**src/rtl/mem_wb_stage_buf.sv**
```systemverilog
// mem_wb_stage_buf
//   MEM->WB pipeline stage register. It captures {write-back control,
//   memory address, read data} under a valid/ready handshake and holds
//   it while write-back applies back-pressure. SKID=1 adds a second
//   (skid) entry so that in_ready comes straight from a flop. SKID=0 keeps
//   a single entry, and in_ready then depends combinationally on
//   out_ready. A synchronous flush kills every held entry. A saturating
//   counter records the cycles that were stalled.
//
// Parameters
//   DATA_W   read-data width
//   ADDR_W   data-memory address width
//   CTRL_W   write-back control width (bit1 RegWrite, bit0 MemToReg)
//   SKID     1: main + skid entry, registered in_ready; 0: single entry
//   STALL_W  stall counter width
//
// Ports
//   clk, rst              clock (rising edge), asynchronous active-high reset
//   flush                 synchronous kill of all held entries
//   in_valid/in_ready     upstream handshake
//   in_ctrl/addr/data     incoming payload
//   out_valid/out_ready   downstream handshake
//   out_ctrl/addr/data    outgoing payload; out_ctrl is 0 while out_valid=0
//   clr_stat              synchronous clear of stall_cnt
//   stall_cnt             count of cycles with out_valid=1 and out_ready=0
module mem_wb_stage_buf #(
    parameter int unsigned DATA_W  = 32,
    parameter int unsigned ADDR_W  = 13,
    parameter int unsigned CTRL_W  = 2,
    parameter int unsigned SKID    = 1,
    parameter int unsigned STALL_W = 16
) (
    input  logic               clk,
    input  logic               rst,
    input  logic               flush,
    input  logic               in_valid,
    output logic               in_ready,
    input  logic [CTRL_W-1:0]  in_ctrl,
    input  logic [ADDR_W-1:0]  in_addr,
    input  logic [DATA_W-1:0]  in_data,
    output logic               out_valid,
    input  logic               out_ready,
    output logic [CTRL_W-1:0]  out_ctrl,
    output logic [ADDR_W-1:0]  out_addr,
    output logic [DATA_W-1:0]  out_data,
    input  logic               clr_stat,
    output logic [STALL_W-1:0] stall_cnt
);

    logic               r_out_valid;
    logic [CTRL_W-1:0]  r_out_ctrl;
    logic [ADDR_W-1:0]  r_out_addr;
    logic [DATA_W-1:0]  r_out_data;
    logic               r_skid_valid;
    logic [CTRL_W-1:0]  r_skid_ctrl;
    logic [ADDR_W-1:0]  r_skid_addr;
    logic [DATA_W-1:0]  r_skid_data;
    logic [STALL_W-1:0] r_stall_cnt;

    logic w_in_ready;
    logic w_acc;
    logic w_pop;
    logic w_main_free;

    // SKID=1: ready comes only from the skid flop. The skid entry fills
    // only while main is held, so "skid empty" is exactly "room for one more".
    always_comb begin
        if (SKID != 0) w_in_ready = ~r_skid_valid;
        else           w_in_ready = ~r_out_valid | out_ready;
    end

    assign w_acc       = in_valid & w_in_ready;
    assign w_pop       = r_out_valid & out_ready;
    assign w_main_free = ~r_out_valid | out_ready;

    always_ff @(posedge clk or posedge rst) begin
        if (rst) begin
            r_out_valid  <= 1'b0;
            r_out_ctrl   <= '0;
            r_out_addr   <= '0;
            r_out_data   <= '0;
            r_skid_valid <= 1'b0;
            r_skid_ctrl  <= '0;
            r_skid_addr  <= '0;
            r_skid_data  <= '0;
        end else if (flush) begin
            // addr/data keep their values; only the control fields are killed
            r_out_valid  <= 1'b0;
            r_out_ctrl   <= '0;
            r_skid_valid <= 1'b0;
            r_skid_ctrl  <= '0;
        end else if (SKID != 0) begin
            if (w_main_free) begin
                if (r_skid_valid) begin
                    // The skid entry is older than any input, so it moves up
                    // first. in_ready was low, so no new input arrives here.
                    r_out_valid  <= 1'b1;
                    r_out_ctrl   <= r_skid_ctrl;
                    r_out_addr   <= r_skid_addr;
                    r_out_data   <= r_skid_data;
                    r_skid_valid <= 1'b0;
                    r_skid_ctrl  <= '0;
                end else if (w_acc) begin
                    r_out_valid <= 1'b1;
                    r_out_ctrl  <= in_ctrl;
                    r_out_addr  <= in_addr;
                    r_out_data  <= in_data;
                end else begin
                    r_out_valid <= 1'b0;
                    r_out_ctrl  <= '0;
                end
            end else if (w_acc) begin
                r_skid_valid <= 1'b1;
                r_skid_ctrl  <= in_ctrl;
                r_skid_addr  <= in_addr;
                r_skid_data  <= in_data;
            end
        end else begin
            if (w_acc) begin
                r_out_valid <= 1'b1;
                r_out_ctrl  <= in_ctrl;
                r_out_addr  <= in_addr;
                r_out_data  <= in_data;
            end else if (w_pop) begin
                r_out_valid <= 1'b0;
                r_out_ctrl  <= '0;
            end
        end
    end

    always_ff @(posedge clk or posedge rst) begin
        if (rst) begin
            r_stall_cnt <= '0;
        end else if (clr_stat) begin
            r_stall_cnt <= '0;
        end else if (r_out_valid && !out_ready && (r_stall_cnt != '1)) begin
            r_stall_cnt <= r_stall_cnt + 1'b1;
        end
    end

    assign in_ready  = w_in_ready;
    assign out_valid = r_out_valid;
    assign out_ctrl  = r_out_ctrl;
    assign out_addr  = r_out_addr;
    assign out_data  = r_out_data;
    assign stall_cnt = r_stall_cnt;

endmodule

```
**config.mk**
```make
export PLATFORM = ihp-sg13g2
export DESIGN_NAME = mem_wb_stage_buf
export DESIGN_NICKNAME = d
export VERILOG_FILES = /design/src/rtl/mem_wb_stage_buf.sv
export SDC_FILE = /design/constraint.sdc
export NUM_CORES = 1
export LEC_CHECK = 0
export ABC_AREA = 1
export BUFFER_PORTS_ARGS = -buffer_cell sg13g2_buf_2
export CAP_MARGIN = 15
export CORE_ASPECT_RATIO = 0.6
export CORE_MARGIN = 20
export CORE_UTILIZATION = 30
export CTS_BUF_LIST = sg13g2_buf_8
export CTS_CLUSTER_DIAMETER = 30
export DETAILED_ROUTE_END_ITERATION = 10
export SKIP_CTS_REPAIR_TIMING = 1
export SLEW_MARGIN = 20
export SYNTH_ARGS = -nofsm -noshare
export SYNTH_HDL_FRONTEND = slang
export SYNTH_SLANG_ARGS = --single-unit
```
**constraint.sdc**
```tcl
create_clock -name clk -period 5.47 [get_ports clk]
set_input_delay 0.2735 -clock clk [delete_from_list [all_inputs] [get_ports clk]]
set_output_delay 0.2735 -clock clk [all_outputs]
set_load 0.005 [all_outputs]
```
# [Yosys cells after proc, flatten, opt, wreduce, memory -nomap -nowiden]
# Cells that the tools add are included.
[totals] elab_cells=49 reg_bits=112 out_inout_bits=65
[op_classes] n_addsub=1 n_bitwise=6 muxes=21 n_reduce_logical=10 eq_ne=2
[op_table] operator="$mux 32" n=2
[op_table] operator="$mux 16" n=2
[op_table] operator="$mux 13" n=2
[op_table] operator="$add 16x1->16 const B" n=1
[op_table] operator="$mux 2" n=8
[op_table] operator="$ne 16x16->1 const B" n=1
[op_table] operator="$mux 1" n=7
[op_table] operator="$reduce_and 3->1" n=2
[op_table] operator="$reduce_bool 2->1" n=3
[op_table] operator="$not 1->1" n=4
[op_table] operator="$ne 3x3->1 const B" n=1
[op_table] operator="$reduce_bool 3->1" n=1
[op_table] operator="$logic_and 1x1->1" n=2
[op_table] operator="$reduce_and 2->1" n=1
[op_table] operator="$and 1x1->1" n=1
[op_table] operator="$logic_not 1->1" n=1
[op_table] operator="$or 1x1->1" n=1

# [Depth between registers and ports, before layout]
# Gate-level depths: netlist (run 1).
[logic_depth] depth_word=6 mapped_depth=12 mapped_depth_nobuf=12

# [Least setup slack after synthesis (run 1)]
# OpenSTA, ideal clock, no wires.
[synth_timing] kind="flip-flop to flip-flop" startpoint="reg r_stall_cnt[0], in the netlist stall_cnt[0]" endpoint="reg r_stall_cnt[14], in the netlist stall_cnt[14]" path_slack_ps=3836 arrival_ps=1515 stages_incl_launch_ff=13 period_less_slack_ps=1634 path_cell_list="dfrbpq_1 -> nand2_2 -> nor3_2 -> nand4_1 -> nor3_2 -> nand4_1 -> nor3_2 -> nand3_1 -> nand2_2 -> nand2_2 -> buf_8 -> nand2_2 -> nand2_2"
[synth_via] elab_chain_cells=3 word_cells_on_any_way=6 cone_classes="1 x add/sub; 1 x eq/ne; 2 x mux; 2 x reduce/logical"
[synth_rtl] element="from (decl)" line_no="58" rtl="logic [STALL_W-1:0] r_stall_cnt;"
[synth_rtl] element="from (signal assigned)" line_no="137" rtl="r_stall_cnt <= r_stall_cnt + 1'b1;"
[synth_rtl] element="$add 16x1->16 or $ne 16x16->1 (tied branches)" line_no="137, 136"
[synth_rtl] element="$mux 16 or $logic_and 1x1->1 (tied branches)" line_no="136" rtl="end else if (r_out_valid && !out_ready && (r_stall_cnt != '1)) begin"
[synth_rtl] element="$mux 16 or $reduce_bool 2->1 (tied branches)"
# Several ways; a longest one is shown, not always the timed one. The select of a mux whose other input is x is not followed.
# A chain may end at the register's enable or synchronous reset.

# [Worst setup path in the final report (run 1)]
[layout_timing] startpoint="reg r_stall_cnt[0], in the netlist stall_cnt[0]" endpoint="reg r_stall_cnt[5], in the netlist stall_cnt[5]"
# The elaborated chain is that of the path after synthesis.

==> results of run 1 <==
==> flip-flops by register name, indices dropped and copies added (netlist names) <==
name,cells
out_addr,13
out_ctrl,2
out_data,32
out_valid,1
r_skid_addr,13
r_skid_ctrl,2
r_skid_data,32
r_skid_valid,1
stall_cnt,16
==> cells in the mapped netlist <==
master | instances | area (um^2)
dfrbpq_1 | 112 | 5490
inv_1 | 68 | 370
nand2_1 | 67 | 486
nor2_1 | 64 | 464
o21ai_1 | 51 | 463
a21oi_1 | 48 | 435
mux2_1 | 45 | 816
buf_1 | 29 | 210
nand2_2 | 23 | 250
nand3_1 | 16 | 145
nor3_1 | 13 | 118
nand4_1 | 3 | 32.7
nor3_2 | 3 | 49.0
a22oi_1 | 2 | 21.7
nor2b_1 | 2 | 18.1
and2_1 | 1 | 9.07
buf_4 | 1 | 14.5
buf_8 | 1 | 23.6
nor4_1 | 1 | 10.9
==> area by class of cell <==
type	instances	area [um^2]	share of cell area
inverter	68	370	0.0335
timing repair buffer	175	1480	0.134
sequential	112	5490	0.496
multi-input combinational	339	3320	0.300
clock buffer	17	401	0.0363
==> power groups by stage <==
| stage | registers (mW) | logic [mW] | clock network (mW) |
|---|---|---|---|
| after floorplan | 1.38 | 0.121 | 0 |
| after global placement | 1.39 | 0.215 | 0 |
| after detailed placement | 1.40 | 0.217 | 0 |
| after CTS | 1.38 | 0.220 | 0.441 |
| after global routing | 1.40 | 0.243 | 0.467 |
| final | 1.38 | 0.215 | 0.426 |
==> worst max-delay path, cell delays in order, from the launching register on <==
cell      delay, ns
dfrbpq_1       0.26
nand2_2        0.11
nor3_2         0.12
nand4_1        0.21
nor3_2         0.18
nand4_1        0.26
nor3_2         0.15
nand3_1        0.14
nand2_2        0.07
buf_1          0.16
buf_1          0.19
nand3_1        0.13
nand2_2        0.05
==> per-stage QoR <==
stage	setup WS, ns	power (mW)
2_1_floorplan	3.07	1.51
4_1_cts	3.34	2.05
5_1_grt	3.06	2.11
3_5_place_dp	3.33	1.61
6_report	3.32	2.02
3_3_place_gp	3.46	1.61
==> kinds of logic (layout without fill, tap and decap cells) <==
family / count (synthesis) / in the layout / share of synthesized area
buffers and inverters: 99 / 260 / 0.0656
multiplexers: 45 / 45 / 0.0866
AO/OA/AOI/OAI: 101 / 101 / 0.0976
AND/OR/NAND/NOR: 193 / 193 / 0.168
flip-flops: 112 / 112 / 0.582
==> layer usage <==
metal | up-vias | share of wire
Metal3 | 32 | 0.53
Metal2 | 1845 | 0.46
Metal4 | 0 | 0.0079
Metal1 | 2182 | -
Metal5 | - | 0
==> worst paths after layout <==
path | end | slack (ns) | depth (start not counted)
min reg2reg | out_ctrl[1] | 0.30 | 2
max in group asynchronous | out_addr[5] | 3.93 | 7
max reg2reg | stall_cnt[5] | 3.32 | 12
max | stall_cnt[5] | 3.32 | 12
min | r_skid_ctrl[1] | 0.23 | 3
min in group asynchronous | out_data[14] | 0.48 | 3
==> run summary, run 1 <==
======================================================================================
F_max                                                                          464 MHz
Total detailed-routing wirelength                                            18,700 um
Cts bufs inserted                                                                   17
CTS Root Buffer Type                                                             buf_8
Total leakage power                                                            1250 nW
Number of non-filler instances in the completed layout                             711
Number of port buffers                                                             117
Share of synthesized area occupied by flip-flops and latches                     0.582
Failing checks                                                            fanout limit
Bufs on Longest Clock Path                                                           2
Required time at the worst-slack endpoint                                      5.59 ns
Setup repair after global routing missed its margin                                 no
Source-to-sink clock delay at the later pin of the worst-skew pair             0.23 ns
Max Cap Violations                                                                   0
Combinational share of power                                                     0.106
Largest net degree at the start of global routing                                   17
Post-synthesis instance area                                              0.00943 mm^2
Highest-utilization routing layer at the global route stage                     Metal2
Power share of the sequential group                                              0.683
H-tree levels                                                                        4
Endpoint arrival time on the critical path                                     2.27 ns
Number of register bits inferred by synthesis                                      112
Core footprint                                                             0.0302 mm^2
Class of the worst hold path                                                 in -> reg
Vias in the first global route                                                   4,476
DPL Wire Length                                                              14,900 um
Routed wl Metal4                                                                147 um
Register clock-pin slew on the reported worst setup and hold paths             0.04 ns
Layout Area Growth over Synthesis                                                17.3%
Wire length the detailed router placed on Metal2                               8550 um
Number of sinks on the clock net                                                   112
Launch instance of the worst min-delay path                                 in_ctrl[1]
Maximum fanout along the worst path                                                  8
Internal portion of total power                                                1.67 mW
Largest clock skew in the final design                                      0.00831 ns
Setup_tns                                                                         0 ns
Final #Nets                                                                        766
End-of-flow core utilization                                                     0.366
Number of DRC markers in iteration 0                                               121
Fraction of the cycle the final worst path needs                                 0.394
Post-Layout Inst Area                                                      0.0111 mm^2
Global-route Metal4 utilization                                                      0
Die area                                                                   0.0477 mm^2
Antenna Violating Nets Remaining                                                     0
Wire length per cell                                                           26.3 um
Number of placed instances with taps included                                      694
Sw Ratio                                                                         0.175
Clock tree from TritonCTS                                                         done
Synth Instances                                                                    550
Mean area per synthesized cell                                               17.1 um^2
Weighted congestion reported at the end of routability-driven placement          0.526
DR pass1 iterations                                                                  4
PwrDens                                                                    183 mW/mm^2
Total inserted antenna cells                                                         0
Startpoint of the most critical setup path                                stall_cnt[0]
Total overflow reported by the global router                                         0
Count of inserted tapcells                                                           0
Top-level I/O count                                                                118
Number of remaining DRC errors                                                       0
Max rail drop VDD                                                            0.00206 V
Metal3 WL                                                                      9980 um
Rel. slew slack                                                                  0.871
Final Hold Fails                                                                     0
# setup viols final                                                                  0
Worst setup path category                                                   reg -> reg
Actual transition at the worst max-transition pin                             0.323 ns
Crit. End Element                                                             register
Reg-to-reg critical path startpoint                                       stall_cnt[0]
Count of synthesis-stage warnings from yosys                                         1
Fill cell total of the finished layout                                           1,926
Metal3 Usage GRT                                                                 0.105
Most common library cell in the layout ignoring fill and taps                    buf_2
Number of max-fanout violations in the final report                                  1
Placed Instance Area                                                       0.0107 mm^2
Minimum clock period after layout                                              2.15 ns
Part of the power in the clock network                                           0.211
Share of layout cells above drive strength 1                                     0.225
Result of the run                                                         finished with violations
Total via count after detailed routing                                           4,059
Die Width                                                                       269 um
Global-route wire length before repair                                       29,000 um
Number of distinct standard cells referenced by the synthesized netlist             19
Max-slew violations                                                                  0
Most frequent cells in the layout                                         buf_2, dfrbpq_1, inv_1
Worst hold slack                                                              0.226 ns
DR vias/cell                                                                      5.71
Total routing usage reported by global routing                                  0.0527
Switching power                                                               0.354 mW
Worst Setup Start Kind                                                        register
Routing usage on Metal2                                                          0.106
Starting utilization of the core area                                            0.312
Antenna violations before repair                                                     0
Number of nets in the synthesized netlist                                          603
Row cnt                                                                             35
Overall die height                                                              177 um
======================================================================================
Power figures use the tool's default switching activity.
==> run 2, diff against run 1 <==
==> constraint.sdc (replaced) <==
create_clock -name clk -period 1.9 [get_ports clk]
set_input_delay 0.095 -clock clk [delete_from_list [all_inputs] [get_ports clk]]
set_output_delay 0.095 -clock clk [all_outputs]
set_load 0.005 [all_outputs]
==> run summary, run 2 (synthesis gave the netlist of run 1 again) <==
======================================================================================
Result of the run                                                         finished with violations
Failing checks                                                            fanout limit
Placement-stage worst setup slack                                            0.0664 ns   -3.27 ns
Critical path buffer and inverter count                                              1   -1
Endpoint of the lowest-slack register-to-register path                    stall_cnt[7]
Setup slack on the worst flop-to-flop path                                     0.16 ns   -3.15 ns
Number of stages on the worst setup path                                            12   unchanged
Class of the worst hold path                                                 in -> reg
DR vias/cell                                                                      5.61   -1.8%
Required time at the worst-slack endpoint                                      2.01 ns   -3.58 ns
Number of port buffers                                                             117   unchanged
Number of max-fanout violations in the final report                                  1   unchanged
Source-to-sink clock delay at the later pin of the worst-skew pair             0.23 ns   about the same
End point of the critical path                                            stall_cnt[7]
Number of placed instances with taps included                                      703   +1.3%
Number of remaining DRC errors                                                       0   unchanged
PnR Total Power                                                                5.81 mW   +190%
Actual transition at the worst max-transition pin                             0.375 ns   +0.0517 ns
Most frequent cells in the layout                                         buf_2, dfrbpq_1, buf_1
Total overflow reported by the global router                                         0   unchanged
Delay of the slowest critical-path stage                                       0.23 ns   -0.03 ns
Number of sinks on the clock net                                                   112   unchanged
Global-route wire length before repair                                       28,400 um   -2.0%
Placed Instance Area                                                       0.0108 mm^2   +1.1%
Max rail drop VDD                                                            0.00312 V   +51%
Row cnt                                                                             35   unchanged
Cts bufs inserted                                                                   17   unchanged
Max-slew violations                                                                  0   unchanged
F_max                                                                          576 MHz   +24%
Setup_tns                                                                         0 ns   unchanged
Final #Nets                                                                        784   +2.3%
Weighted congestion reported at the end of routability-driven placement          0.527   +0.13%
Total inserted antenna cells                                                         0   unchanged
Cell Chain, Critical Path                                                 nand2_2, nor3_2, nand4_1, nor3_2, nand4_1, nor3_2, nand3_1, nand2_2, nand2_2, buf_2, nand2_1, nand2_1
CTS Root Buffer Type                                                             buf_8
Antenna Violating Nets Remaining                                                     0   unchanged
Worst setup path category                                                   reg -> reg
Crit. End Element                                                             register
Starting utilization of the core area                                            0.312   unchanged
Core footprint                                                             0.0302 mm^2   unchanged
Bufs on Longest Clock Path                                                           2   unchanged
Maximum fanout along the worst path                                                  8   unchanged
Fraction of the cycle the final worst path needs                                 0.914   +0.520
Minimum clock period after layout                                              1.74 ns   -0.417 ns
# setup viols final                                                                  0   unchanged
Largest delay share family, worst path                                    simple AND/OR/NAND/NOR gates
DPL Wire Length                                                              14,800 um   -0.46%
Reg-to-reg critical path startpoint                                       stall_cnt[1]
Final Hold Fails                                                                     0   unchanged
Total via count after detailed routing                                           4,087   +0.69%
Share of layout cells above drive strength 1                                     0.232   +0.00679
Total routing usage reported by global routing                                  0.0521   -0.000624
Max Cap Violations                                                                   0   unchanged
Top-level I/O count                                                                118   unchanged
End-of-flow core utilization                                                     0.372   +0.00648
Fill cell total of the finished layout                                           1,958   +1.7%
PwrDens                                                                    516 mW/mm^2   +180%
Worst hold slack                                                             0.0404 ns   -0.185 ns
Count of inserted tapcells                                                           0   unchanged
Largest net degree at the start of global routing                                   17   unchanged
FF-to-FF path depth                                                                 12   unchanged
Vias in the first global route                                                   4,400   -1.7%
Clock tree from TritonCTS                                                         done
Register clock-pin slew on the reported worst setup and hold paths             0.03 ns   about the same
H-tree levels                                                                        4   unchanged
Largest clock skew in the final design                                      0.00673 ns   -0.00159 ns
Endpoint arrival time on the critical path                                     1.85 ns   -0.42 ns
Post-Layout Inst Area                                                      0.0113 mm^2   +1.8%
Total leakage power                                                            1240 nW   -1.3%
Startpoint of the most critical setup path                                stall_cnt[1]
DR pass1 iterations                                                                  4   unchanged
Max stage delay cell, worst path                                              dfrbpq_1
Die Width                                                                       269 um   unchanged
Antenna violations before repair                                                     0   unchanged
Die area                                                                   0.0477 mm^2   unchanged
Worst Setup Start Kind                                                        register
Worst Setup Slack, final                                                      0.164 ns   -3.15 ns
Wire length per cell                                                           25.7 um   -2.1%
Rel. slew slack                                                                  0.850   -0.0206
Layout Area Growth over Synthesis                                                19.4%
Total detailed-routing wirelength                                            18,700 um   +0.37%
Overall die height                                                              177 um   unchanged
Most common library cell in the layout ignoring fill and taps                    buf_2
Number of DRC markers in iteration 0                                                91   -25%
Number of non-filler instances in the completed layout                             729   +2.5%
======================================================================================
-- run 2: layer usage --
layer	part of all wire	wire, um	track usage
Metal5	0	0	0
Metal4	0.0077	144	0
Metal3	0.51	9550	0.0989
Metal2	0.48	9050	0.110
-- run 2: power by group --
group          internal, mW  switching (mW)  total (mW)
clock                 0.653           0.559        1.21
combinational         0.342           0.281       0.623
sequential             3.82           0.159        3.98
total                  4.81           0.998        5.81
-- run 2: worst min path at each step --
stage	from	to	slack, ns	cells after the start
final	in_ctrl[1]	r_skid_ctrl[1]	0.04	3
after global placement	in_data[18]	r_skid_data[18]	0.28	3
after CTS	in_addr[10]	r_skid_addr[10]	0.02	3
after detailed placement	in_ctrl[0]	r_skid_ctrl[0]	0.28	3
after floorplan	in_ctrl[0]	r_skid_ctrl[0]	0.19	2
after global routing	in_ctrl[1]	r_skid_ctrl[1]	0.008	3
-- run 2: layout make-up --
class / count / area [um^2] / share of cell area
multi-input cells: 339 / 3320 / 0.295
repair buffers: 193 / 1670 / 0.149
flip-flops and latches: 112 / 5490 / 0.488
clock buffers: 17 / 401 / 0.0356
inverters: 68 / 372 / 0.0330
-- run 2: worst min-delay path, cell delays in order --
cell	delay, ns
buf_2	0.06
nand2_1	0.04
o21ai_1	0.04
